==> src/rtl/mem_pkg.sv <==
// Shared op codes, state encoding and lane constants
// for the MEM-stage load/store engine.
package mem_pkg;

  localparam logic [2:0] OP_WORD  = 3'd0;
  localparam logic [2:0] OP_HALF  = 3'd1;
  localparam logic [2:0] OP_HALFU = 3'd2;
  localparam logic [2:0] OP_BYTE  = 3'd3;
  localparam logic [2:0] OP_BYTEU = 3'd4;

  localparam logic [3:0] BE_WORD = 4'b1111;
  localparam logic [3:0] BE_HALF = 4'b0011;
  localparam logic [3:0] BE_BYTE = 4'b0001;

  typedef enum logic [1:0] {
    S_IDLE = 2'd0,
    S_REQ  = 2'd1,
    S_DONE = 2'd2
  } state_e;

  typedef enum logic [1:0] {
    SZ_WORD,
    SZ_HALF,
    SZ_BYTE
  } size_e;

  // Codes 5-7 fall back to a full-word access.
  function automatic size_e op_size(input logic [2:0] op);
    case (op)
      OP_HALF, OP_HALFU: op_size = SZ_HALF;
      OP_BYTE, OP_BYTEU: op_size = SZ_BYTE;
      default:           op_size = SZ_WORD;
    endcase
  endfunction

  function automatic logic misaligned(
    input logic [2:0] op,
    input logic [1:0] off
  );
    case (op_size(op))
      SZ_HALF: misaligned = off[0];
      SZ_BYTE: misaligned = 1'b0;
      default: misaligned = |off;
    endcase
  endfunction

endpackage

==> src/rtl/load_extend.sv <==
// Picks the addressed byte/half out of a read word
// and sign- or zero-extends it to 32 bits.
module load_extend
  import mem_pkg::*;
(
  input  logic [2:0]  i_op,
  input  logic [1:0]  i_off,
  input  logic [31:0] i_word,
  output logic [31:0] o_data
);

  logic [31:0] w_shift;
  logic [7:0]  w_byte;
  logic [15:0] w_half;

  assign w_shift = i_word >> {i_off, 3'b000};
  assign w_byte  = w_shift[7:0];
  assign w_half  = i_off[1] ? i_word[31:16] : i_word[15:0];

  always_comb begin
    o_data = i_word;
    case (i_op)
      OP_HALF:  o_data = {{16{w_half[15]}}, w_half};
      OP_HALFU: o_data = {16'h0, w_half};
      OP_BYTE:  o_data = {{24{w_byte[7]}}, w_byte};
      OP_BYTEU: o_data = {24'h0, w_byte};
      default:  o_data = i_word;
    endcase
  end

endmodule

==> src/rtl/mem_access_unit.sv <==
// MEM-stage load/store engine: req/ack data bus,
// pipeline stall, store lane alignment, load extension.
module mem_access_unit
  import mem_pkg::*;
#(
  parameter int TIMEOUT = 16,
  parameter int CNT_W   = 5
) (
  input  logic        clk,
  input  logic        reset,
  input  logic        mem_wr,
  input  logic        mem_rd,
  input  logic [2:0]  mem_op,
  input  logic [31:0] addr,
  input  logic [31:0] wdata,
  output logic        bus_req,
  output logic        bus_we,
  output logic [31:0] bus_addr,
  output logic [3:0]  bus_be,
  output logic [31:0] bus_wdata,
  input  logic        bus_ack,
  input  logic [31:0] bus_rdata,
  output logic        stall,
  output logic [31:0] rdata,
  output logic        addr_err,
  output logic        bus_err
);

  state_e           r_state;
  logic [CNT_W-1:0] r_cnt;
  logic [2:0]       r_op;
  logic [1:0]       r_off;

  logic        w_access;
  logic        w_mis;
  logic        w_start;
  logic        w_tmo;
  logic [3:0]  w_be;
  logic [31:0] w_wdata;
  logic [31:0] w_ext;

  assign w_access = mem_wr | mem_rd;
  assign w_mis    = misaligned(mem_op, addr[1:0]);
  assign w_start  = (r_state == S_IDLE) && w_access && !w_mis;
  assign w_tmo    = r_cnt == CNT_W'(TIMEOUT - 1);
  assign stall    = (r_state == S_REQ) || w_start;

  always_comb begin
    w_be    = BE_WORD;
    w_wdata = wdata;
    case (op_size(mem_op))
      SZ_HALF: begin
        w_be    = BE_HALF << addr[1:0];
        w_wdata = {2{wdata[15:0]}};
      end
      SZ_BYTE: begin
        w_be    = BE_BYTE << addr[1:0];
        w_wdata = {4{wdata[7:0]}};
      end
      default: ;
    endcase
  end

  load_extend u_ext (
    .i_op   (r_op),
    .i_off  (r_off),
    .i_word (bus_rdata),
    .o_data (w_ext)
  );

  always_ff @(posedge clk or posedge reset) begin
    if (reset) begin
      r_state   <= S_IDLE;
      r_cnt     <= '0;
      r_op      <= '0;
      r_off     <= '0;
      bus_req   <= 1'b0;
      bus_we    <= 1'b0;
      bus_addr  <= '0;
      bus_be    <= '0;
      bus_wdata <= '0;
      rdata     <= '0;
      addr_err  <= 1'b0;
      bus_err   <= 1'b0;
    end else begin
      addr_err <= 1'b0;
      bus_err  <= 1'b0;
      case (r_state)
        S_IDLE: begin
          if (w_access && w_mis) begin
            addr_err <= 1'b1;
          end else if (w_start) begin
            bus_req   <= 1'b1;
            bus_we    <= mem_wr;
            bus_addr  <= {addr[31:2], 2'b00};
            bus_be    <= w_be;
            bus_wdata <= w_wdata;
            r_op      <= mem_op;
            r_off     <= addr[1:0];
            r_cnt     <= '0;
            r_state   <= S_REQ;
          end
        end
        S_REQ: begin
          r_cnt <= r_cnt + 1'b1;
          // An ack in the last allowed cycle still completes.
          if (bus_ack) begin
            bus_req <= 1'b0;
            if (!bus_we) rdata <= w_ext;
            r_state <= S_DONE;
          end else if (w_tmo) begin
            bus_req <= 1'b0;
            bus_err <= 1'b1;
            rdata   <= '0;
            r_state <= S_DONE;
          end
        end
        S_DONE: begin
          r_cnt   <= '0;
          r_state <= S_IDLE;
        end
        default: r_state <= S_IDLE;
      endcase
    end
  end

endmodule

==> config.mk <==
export PLATFORM = asap7
export DESIGN_NAME = mem_access_unit
export DESIGN_NICKNAME = d
export VERILOG_FILES = /design/src/rtl/mem_pkg.sv /design/src/rtl/load_extend.sv /design/src/rtl/mem_access_unit.sv
export SDC_FILE = /design/constraint.sdc
export NUM_CORES = 1
export LEC_CHECK = 0
export ABC_AREA = 1
export BUFFER_PORTS_ARGS = -buffer_cell BUFx2_ASAP7_75t_R
export CAP_MARGIN = 40
export CORE_MARGIN = 1
export CORE_UTILIZATION = 50
export CORNER = TC
export DETAILED_ROUTE_END_ITERATION = 12
export GPL_TIMING_DRIVEN = 0
export PLACE_DENSITY = 0.83
export SETUP_SLACK_MARGIN = 30.0
export SLEW_MARGIN = 20
export SYNTH_ARGS = -nofsm -noshare
export SYNTH_HDL_FRONTEND = slang
export SYNTH_HIERARCHICAL = 1
export SYNTH_MINIMUM_KEEP_SIZE = 0
export SYNTH_SLANG_ARGS = --single-unit
==> constraint.sdc <==
# times in ps, capacitances in fF
create_clock -name clk -period 385 [get_ports clk]
set_input_delay 19.25 -clock clk [delete_from_list [all_inputs] [get_ports clk]]
set_output_delay 19.25 -clock clk [all_outputs]
set_load 1 [all_outputs]
# Yosys cells after proc, flatten, opt, wreduce, memory -nomap -nowiden
# Cells that the tools add are included.
# totals
register_bits	114
output_inout_bits	105
# classes
muxes	27
addsub	1
reduce_logical	17
n_shift	3
bitwise_logic	2
n_eq_ne	17
# ops
cell	count
$pmux W32 S4	1
$mux W32	3
$pmux W32 S2	1
$shr A32 B5 Y8	1
$mux W16	1
$pmux W5 S3	1
$eq A3 B2 Y1 const B	4
$reduce_and A3 Y1	4
$mux W5	2
$mux W1	9
$mux W2	4
$pmux W2 S2	2
$pmux W4 S2	1
$eq A3 B1 Y1 const B	2
$eq A3 B3 Y1 const B	2
$ne A2 B2 Y1 const B	3
$reduce_or A2 Y1	3
$add A5 B1 Y5 const B	1
$eq A5 B4 Y1 const B	1
$eq A2 B1 Y1 const B	2
$eq A2 B2 Y1 const B	2
$pmux W1 S2	2
$reduce_and A4 Y1	1
$reduce_bool A2 Y1	2
other kinds (10)	12

# Longest topological paths before layout
# Gate-level depths: netlist (run 1).
# depth
ltp_word	10
ltp_mapped	11

# Hierarchy
# Netlist (run 1), hierarchy kept.
# modules_own_cells
module	seq_area_each_um2	cells_per_inst	n_inst	area_per_inst_um2
mem_access_unit	43.215	581	1	82.858
load_extend	0.000	259	1	25.996

# Worst setup path after synthesis (run 1)
# OpenSTA, ideal clock, no wires.
# synth_timing
path_kind	flip-flop to flip-flop
startpoint	register r_op[0]
endpoint	register rdata[16]
stages_incl_launch_ff	11
slack_ps	59.4
arrival_ps	298.7
n_path_buf	1
t_required_ps	358.1
synth_period_minus_slack_ps	325.6
path_cell_list	DFFASRHQNx1 > INVx1 > INVx3 > NOR2x1 > NAND2x1 > AOI21x1 > NOR2x2 > BUFx12f > NAND2x2 > NAND2x1 > OAI21x1
# synth_via
elab_chain_len	4
word_cells_on_any_way	7
cone_classes	eq/ne: 4; mux: 3
# synth_rtl
item	line_no	rtl
from (decl)	mem_access_unit.sv:31	logic [2:0] r_op;
from (signal assigned)	mem_access_unit.sv:98	r_op <= mem_op;
$eq A3 B3 Y1, or another cell as far along	load_extend.sv:22	case (i_op)
$pmux W32 S4 *	load_extend.sv:22	
via w_ext[16]	mem_access_unit.sv:40	logic [31:0] w_ext;
$mux W32 *	mem_access_unit.sv:109	if (!bus_we) rdata <= w_ext;
$mux W32 *	mem_access_unit.sv:107	if (bus_ack) begin
to (signal assigned)	mem_access_unit.sv:109	
to (decl)	mem_access_unit.sv:24	output logic [31:0] rdata,
# Mark *: on every way through the listed nets, which the timed path passes. The rest lies on a longest branch. The select of a mux whose other input is x is not followed.
# A chain may end at the register's enable or synchronous reset.

# Final worst setup path (run 1)
# layout_timing
startpoint	register r_state[1]
endpoint	output port stall
# layout_via
elab_chain_len	4
word_cells_on_any_way	5
cone_classes	eq/ne: 1; reduce/logical: 4
# layout_rtl
item	line_no	rtl
from (decl)	mem_access_unit.sv:29	state_e r_state;
from (signal assigned)	mem_access_unit.sv:73	r_state <= S_IDLE;
from (signal assigned)	mem_access_unit.sv:101	r_state <= S_REQ;
from (signal assigned)	mem_access_unit.sv:110	r_state <= S_DONE;
$logic_not A2 Y1	mem_access_unit.sv:44	assign w_start = (r_state == S_IDLE) && w_access && !w_mis;
$logic_and A1 B1 Y1 (2 in series)	mem_access_unit.sv:44	
$logic_or A1 B1 Y1 *	mem_access_unit.sv:46	assign stall = (r_state == S_REQ) || w_start;
to (decl)	mem_access_unit.sv:23	output logic stall,
# Every way passes the cells marked *; elsewhere a longest branch is shown, timed or not.

==> results of run 1 <==
==> cell type report <==
class                      count  area [um2]  area share [%]
multi-input combinational    501        52.5            33.5
sequential                   114        43.2            27.6
timing repair buffer         448        33.4            21.3
inverter                     177        7.98            5.09
buffer                        46        5.16            3.29
tie                          116        5.07            3.24
clock buffer                  18        3.57            2.28
tap                          108        3.15            2.01
clock inverter                14        2.70            1.72
==> power groups by stage <==
| stage | combinational [mW] | clock [mW] | sequential [mW] |
|---|---|---|---|
| 6_report | 1.37 | 0.414 | 0.664 |
| 5_1_grt | 1.43 | 0.427 | 0.673 |
| 4_1_cts | 1.34 | 0.415 | 0.660 |
| 3_5_place_dp | 1.22 | 0 | 0.667 |
| 3_3_place_gp | 1.20 | 0 | 0.669 |
| 2_1_floorplan | 0.944 | 0 | 0.655 |
==> timing repair <==
action | 4_1_cts | 5_1_grt
gates cloned | 0 | 0
hold buffers | 234 | 0
pin swaps | 0 | 0
gates resized for setup | 2 | 0
endpoints found under the setup margin | 3 | 1
setup buffers | 3 | 3
hold endpoints to repair | 158 | 0
==> worst min-delay path: stages <==
cell and delay [ps]:
BUFx2 15, BUFx2 19, NAND3x1 16, NAND2x1 11
NAND2x1 12, OAI21x1 8
==> kinds of logic after synthesis <==
logic type | Yosys count | synth area share [%]
other | 2 | 0.0804
buffers and inverters | 223 | 12.0
AOI/OAI and AO/OA | 210 | 21.4
and+or+nand+nor | 290 | 26.7
DFF | 114 | 39.7
xor gates and xnor gates | 1 | 0.147
==> placed cells by master, fill, tap and decap left out, types with 12 or more instances in the layout <==
cell type,n
OA21x2,70
AND2x2,16
NAND3x1,32
NOR2x1,41
AND3x1,12
NAND2x2,14
BUFx3,17
TIEHIx1,114
INVx1,171
NAND2x1,165
OAI21x1,75
DFFASRHQNx1,114
BUFx2,462
AOI21x1,37
AO21x1,18
BUFx10,17
==> how the worst min path moves through the flow <==
stage,from,to,slack [ps],cells after the start
3_3_place_gp,addr[6],bus_addr[6]$_DFFE_PP0P_,46,2
2_1_floorplan,mem_wr,addr_err$_DFF_PP0_,28,2
3_5_place_dp,reset,bus_addr[13]$_DFFE_PP0P_,42,2
6_report,bus_rdata[4],rdata[4]$_DFFE_PP0P_,3,6
5_1_grt,bus_rdata[7],rdata[7]$_DFFE_PP0P_,0.3,6
4_1_cts,bus_rdata[7],rdata[7]$_DFFE_PP0P_,0.6,6
==> flip-flops by register name (all words and copies together), names as in the netlist <==
signal and cells:
addr_err 1, rdata 32, bus_req 1, r_op 3, bus_err 1, bus_addr 30
r_state 2, bus_wdata 32, r_off 2, r_cnt 5, bus_be 4, bus_we 1
==> cells in the mapped netlist <==
master,number
INVx1,173
NAND2x1,165
DFFASRHQNx1,114
OAI21x1,75
OA21x2,70
NOR2x1,41
AOI21x1,37
NAND3x1,32
BUFx2,22
AO21x1,18
AND2x2,16
NAND2x2,14
AND3x1,12
BUFx3,11
AOI22x1,9
BUFx12f,6
BUFx6f,6
OR3x1,4
INVx3,2
NAND3x2,2
NOR2x2,2
AND2x4,1
AO22x2,1
BUFx4f,1
INVx2,1
INVx8,1
OR2x2,1
TIEHIx1,1
TIELOx1,1
XOR2x2,1
==> routing by layer <==
| layer | part of all wire [%] | routed length (um) | global-route usage [%] |
|---|---|---|---|
| M7 | 0 | 0 | 0 |
| M6 | 0 | 0 | 0 |
| M5 | 4.5 | 132 | 4.12 |
| M4 | 11 | 330 | 4.66 |
| M3 | 54 | 1600 | 29.2 |
| M2 | 30 | 895 | 25.3 |
==> through the flow <==
stage	hold WS (ps)	instances	instance area (um2)
after floorplan	27.7	954	114
after global placement	46.4	1268	132
after detailed placement	41.5	1270	133
after CTS	0.567	1539	156
after global routing	0.296	1542	157
final	2.81	1542	157
==> results.cfg, run 1 <==
[outcome]
status = complete, no violations

[place]
io_buffers = 206
dpl_worst_slack_ps = 29.6
gp_congestion = 0.587
place.detailed.hpwl_um = 1910

[timing]
fmax_mhz = 2990
setup_ws_ps = 50.3
slew_headroom_pct = 54.0
worst_pin_slew_ps = 147
min_period_ps = 335
slew_violations = 0
fin_skew_ps = 5.78
fin_crit_sh_pct = 86.9
finalSetupTns_ps = 0
rsz0062_at_grt = false
setup_viol = 0
hold_viol = 0

[die]
ios = 209
start_util_pct = 50.8
die_width_um = 16.8
die_area_um2 = 281
die_h_um = 16.8
rows = 54
design.core.area_um2 = 214

[setup_path]
crit_path_end_kind = primary output
critPathLaunchType = register
slowest_delay_ps = 64
critical_path_required_ps = 366
worstSetupPathType = reg -> out
path_delay_family = buffers and inverters
reg2reg_depth = 10
cp-endpoint = stall
rrSetupSlack_ps = 54
crit_chain = NAND2x1 > INVx1 > OAI21x1 > INVx2 > NAND3x2 > BUFx6f > BUFx6f > NAND2x1 > BUFx2
crit_start = r_state[1]$_DFFE_PP0P_
worst-path-max-fanout = 10
crit_slowest_cell = DFFASRHQNx1
worstReg2RegEnd = rdata[16]$_DFFE_PP0P_
rr_startpoint = r_op[0]$_DFFE_PP0P_
path_buf_inv = 5
cp.depth = 9
arrival_ps = 315

[drt]
drtIter0Drc = 144
drt-pass1-iter-count = 4
avgRoutedWirePerCell_um = 1.92
via_per_inst = 6.23
drc_errors = 0
wl_um = 2960
vias = 9608
ant_nets = 0

[power]
seq_power_share_pct = 27.2
p_comb_share_pct = 55.9
p_sw_mw = 1.04
irDropWorstVdd_mv = 5.75
leakagePower_nw = 116
p_total_mw = 2.44
switching_share_pct = 42.6
power.internal_mw = 1.40
power_density_nw_per_um2 = 15600
p_clk_share_pct = 16.9

[global_routing]
overflow = 0
grt_start_max_net_pins = 46
grt_pass1_vias = 9460
grt_use_total_pct = 13.0
grt_pass1_wl_um = 4700

[cells_and_area]
num-fill-cells = 927
final_nets = 1525
area_growth_pct = 44.0
fin_util_pct = 73.2
drive_gt1_share_pct = 44.6
num_antenna_cells = 0

[worst_hold_path]
hp-class = in -> reg

[clock_tree]
cts_tree = done
cts.htree.levels = 4
cts_sinks = 114
clkLatencyLatePin_ps = 84
numCtsBuffers = 17
clkTransAtPathRegs_ps = 17
max-clock-path-buffers = 2
root_buffer = BUFx4

[yosys]
synth_warnings = 33
syn_avg_cell_area_um2 = 0.130
yosys.area.top_type = DFFASRHQNx1
synthTopCellsByArea = DFFASRHQNx1 40%, NAND2x1 13%, OAI21x1 8.0%, INVx1 7.0%, OA21x2 6.6%
yosysTopAreaCellShare_pct = 39.7
synthCells = 840
synth.distinct_cells = 30
ys_ff_latch = 114
synth-seq-area-share_pct = 39.7
syn_area_um2 = 109

[flow_run]
drv_cap = 0
No activity file was read; power rests on OpenSTA's default activity.
==> run 2: changes to the inputs <==
Settings changed: PLACE_DENSITY 0.83 to 0.79.
==> run 2 against run 1 <==
- clock power shrank 5.8%
- worst hold slack worse by 1.1 ps
- non-clock buffer count up 4
- global-route usage shrank 0.78 points
- first-iteration DRC count is 39% lower
- worst setup slack got worse by 5.5 ps
- combinational power is essentially flat
- largest cell class unchanged
==> results.cfg, run 2 (synthesized netlist as in run 1, its figures left out) <==
[die]
design.core.area_um2 = 214
die_area_um2 = 281
die_width_um = 16.8
rows = 54
die_h_um = 16.8
ios = 209
start_util_pct = 50.8

[worst_hold_path]
hp-class = in -> reg
min_path_cells = 6

[power]
power_density_nw_per_um2 = 15400
irDropWorstVdd_mv = 5.48
leakagePower_nw = 116
p_total_mw = 2.41

[timing]
slew_headroom_pct = 50.3
slew_violations = 0
fin_skew_ps = 5.76
fin_crit_sh_pct = 88.4
min_period_ps = 340
holdWs_ps = 1.68
worst_pin_slew_ps = 159
rsz0062_at_grt = false
setup_viol = 0
fmax_mhz = 2940
hold_viol = 0

[cells_and_area]
num-fill-cells = 1028
layout_common_cells = 464 x BUFx2, 171 x INVx1, 165 x NAND2x1, 114 x DFFASRHQNx1, 114 x TIEHIx1
final_nets = 1529
largestRegisters = bus_wdata x32, rdata x32, bus_addr x30
area_growth_pct = 43.8
fin_area_um2 = 157
mostFrequentLayoutCell = BUFx2
drive_gt1_share_pct = 44.8
num_antenna_cells = 0
layout.cells.non_filler = 1546

[clock_tree]
clkTransAtPathRegs_ps = 16
cts.htree.levels = 4
numCtsBuffers = 17
clkLatencyLatePin_ps = 85
cts_tree = done
max-clock-path-buffers = 2
cts_sinks = 114
root_buffer = BUFx4

[drt]
drtIter0Drc = 88
drc_errors = 0
ant_nets = 0
via_per_inst = 6.14
drt-pass1-iter-count = 4
vias = 9497
avgRoutedWirePerCell_um = 1.80
wl_um = 2780

[setup_path]
cp-endpoint = stall
rrSetupSlack_ps = 55
crit_start = r_state[1]$_DFFE_PP0P_
worstSetupPathType = reg -> out
reg2reg_depth = 9
crit_path_end_kind = primary output
critPathLaunchType = register
critical_path_required_ps = 366
worstReg2RegEnd = rdata[29]$_DFFE_PP0P_
rr_startpoint = r_op[2]$_DFFE_PP0P_
worst-path-max-fanout = 10
arrival_ps = 321

[global_routing]
grt_start_max_net_pins = 46
grt_pass1_vias = 9319
grt_pass1_wl_um = 4430
grt_use_total_pct = 12.3
overflow = 0

[flow_run]
drv_cap = 0

[place]
place.detailed.hpwl_um = 1900
place_area_um2 = 133
io_buffers = 206
gp_congestion = 0.583
dp_cells = 1270

[outcome]
status = complete, no violations
## run 2: cell types whose count changed in the layout (fill, tap and decap cells not counted), sizes merged
cell	change
BUF	+3
INV	+2
CKINVDC	-1
## run 2: worst max-delay path, stage by stage, from the launching register on
cell and delay [ps]:
DFFASRHQNx1 65, NAND2x1 19, INVx1 17, OAI21x1 15, INVx2 15, NAND3x2 22
BUFx6f 24, BUFx6f 24, NAND2x1 11, BUFx2 22
## run 2: per-stage QoR
stage | utilization [%] | TNS (ps) | setup WS, ps
after detailed placement | 62.0 | 0 | 29.7
after global placement | 61.6 | -4136 | -42.9
final | 73.1 | 0 | 44.8
after CTS | 72.8 | 0 | 31.4
after floorplan | - | 0 | 59.4
after global routing | 73.1 | 0 | 34.4
## run 2: layout make-up
type,count,area (um2),share of cell area [%]
buffer,46,5.16,3.30
tie,116,5.07,3.24
inverter,177,7.98,5.10
tap,108,3.15,2.01
timing repair buffer,452,33.7,21.5
clock buffer,17,3.37,2.15
clock inverter,15,2.38,1.52
sequential,114,43.2,27.6
multi-input combinational,501,52.5,33.5
## run 2: report_power, final
group,internal (mW),leakage (nW),switching [mW]
Clock,0.205,6.92,0.185
Sequential,0.555,19.8,0.109
Combinational,0.631,89.0,0.727
## run 2: per-layer routing
layer | vias up | GRT usage, % | wire [um]
M2 | 5012 | 24.9 | 905
M7 | - | 0 | 0
M1 | 3628 | - | -
M4 | 138 | 4.88 | 333
M6 | 0 | 0 | 0
M5 | 2 | 3.34 | 106
M3 | 717 | 26.6 | 1440
## run 2: worst min-delay path by stage
stage,startpoint,endpoint,slack (ps)
after floorplan,mem_wr,addr_err$_DFF_PP0_,28
final,bus_rdata[6],rdata[6]$_DFFE_PP0P_,2
after global routing,bus_rdata[6],rdata[6]$_DFFE_PP0P_,2
after CTS,addr[1],bus_be[2]$_DFFE_PP0P_,0.3
after detailed placement,reset,bus_addr[21]$_DFFE_PP0P_,40
after global placement,addr[16],bus_addr[16]$_DFFE_PP0P_,46
## run 2: what timing repair did
action                     4_1_cts  5_1_grt
hold buffers                   235        1
resized for setup                2        0
hold endpoints to repair       143        1
setup endpoints to repair        1       11
setup buffers                    2        6
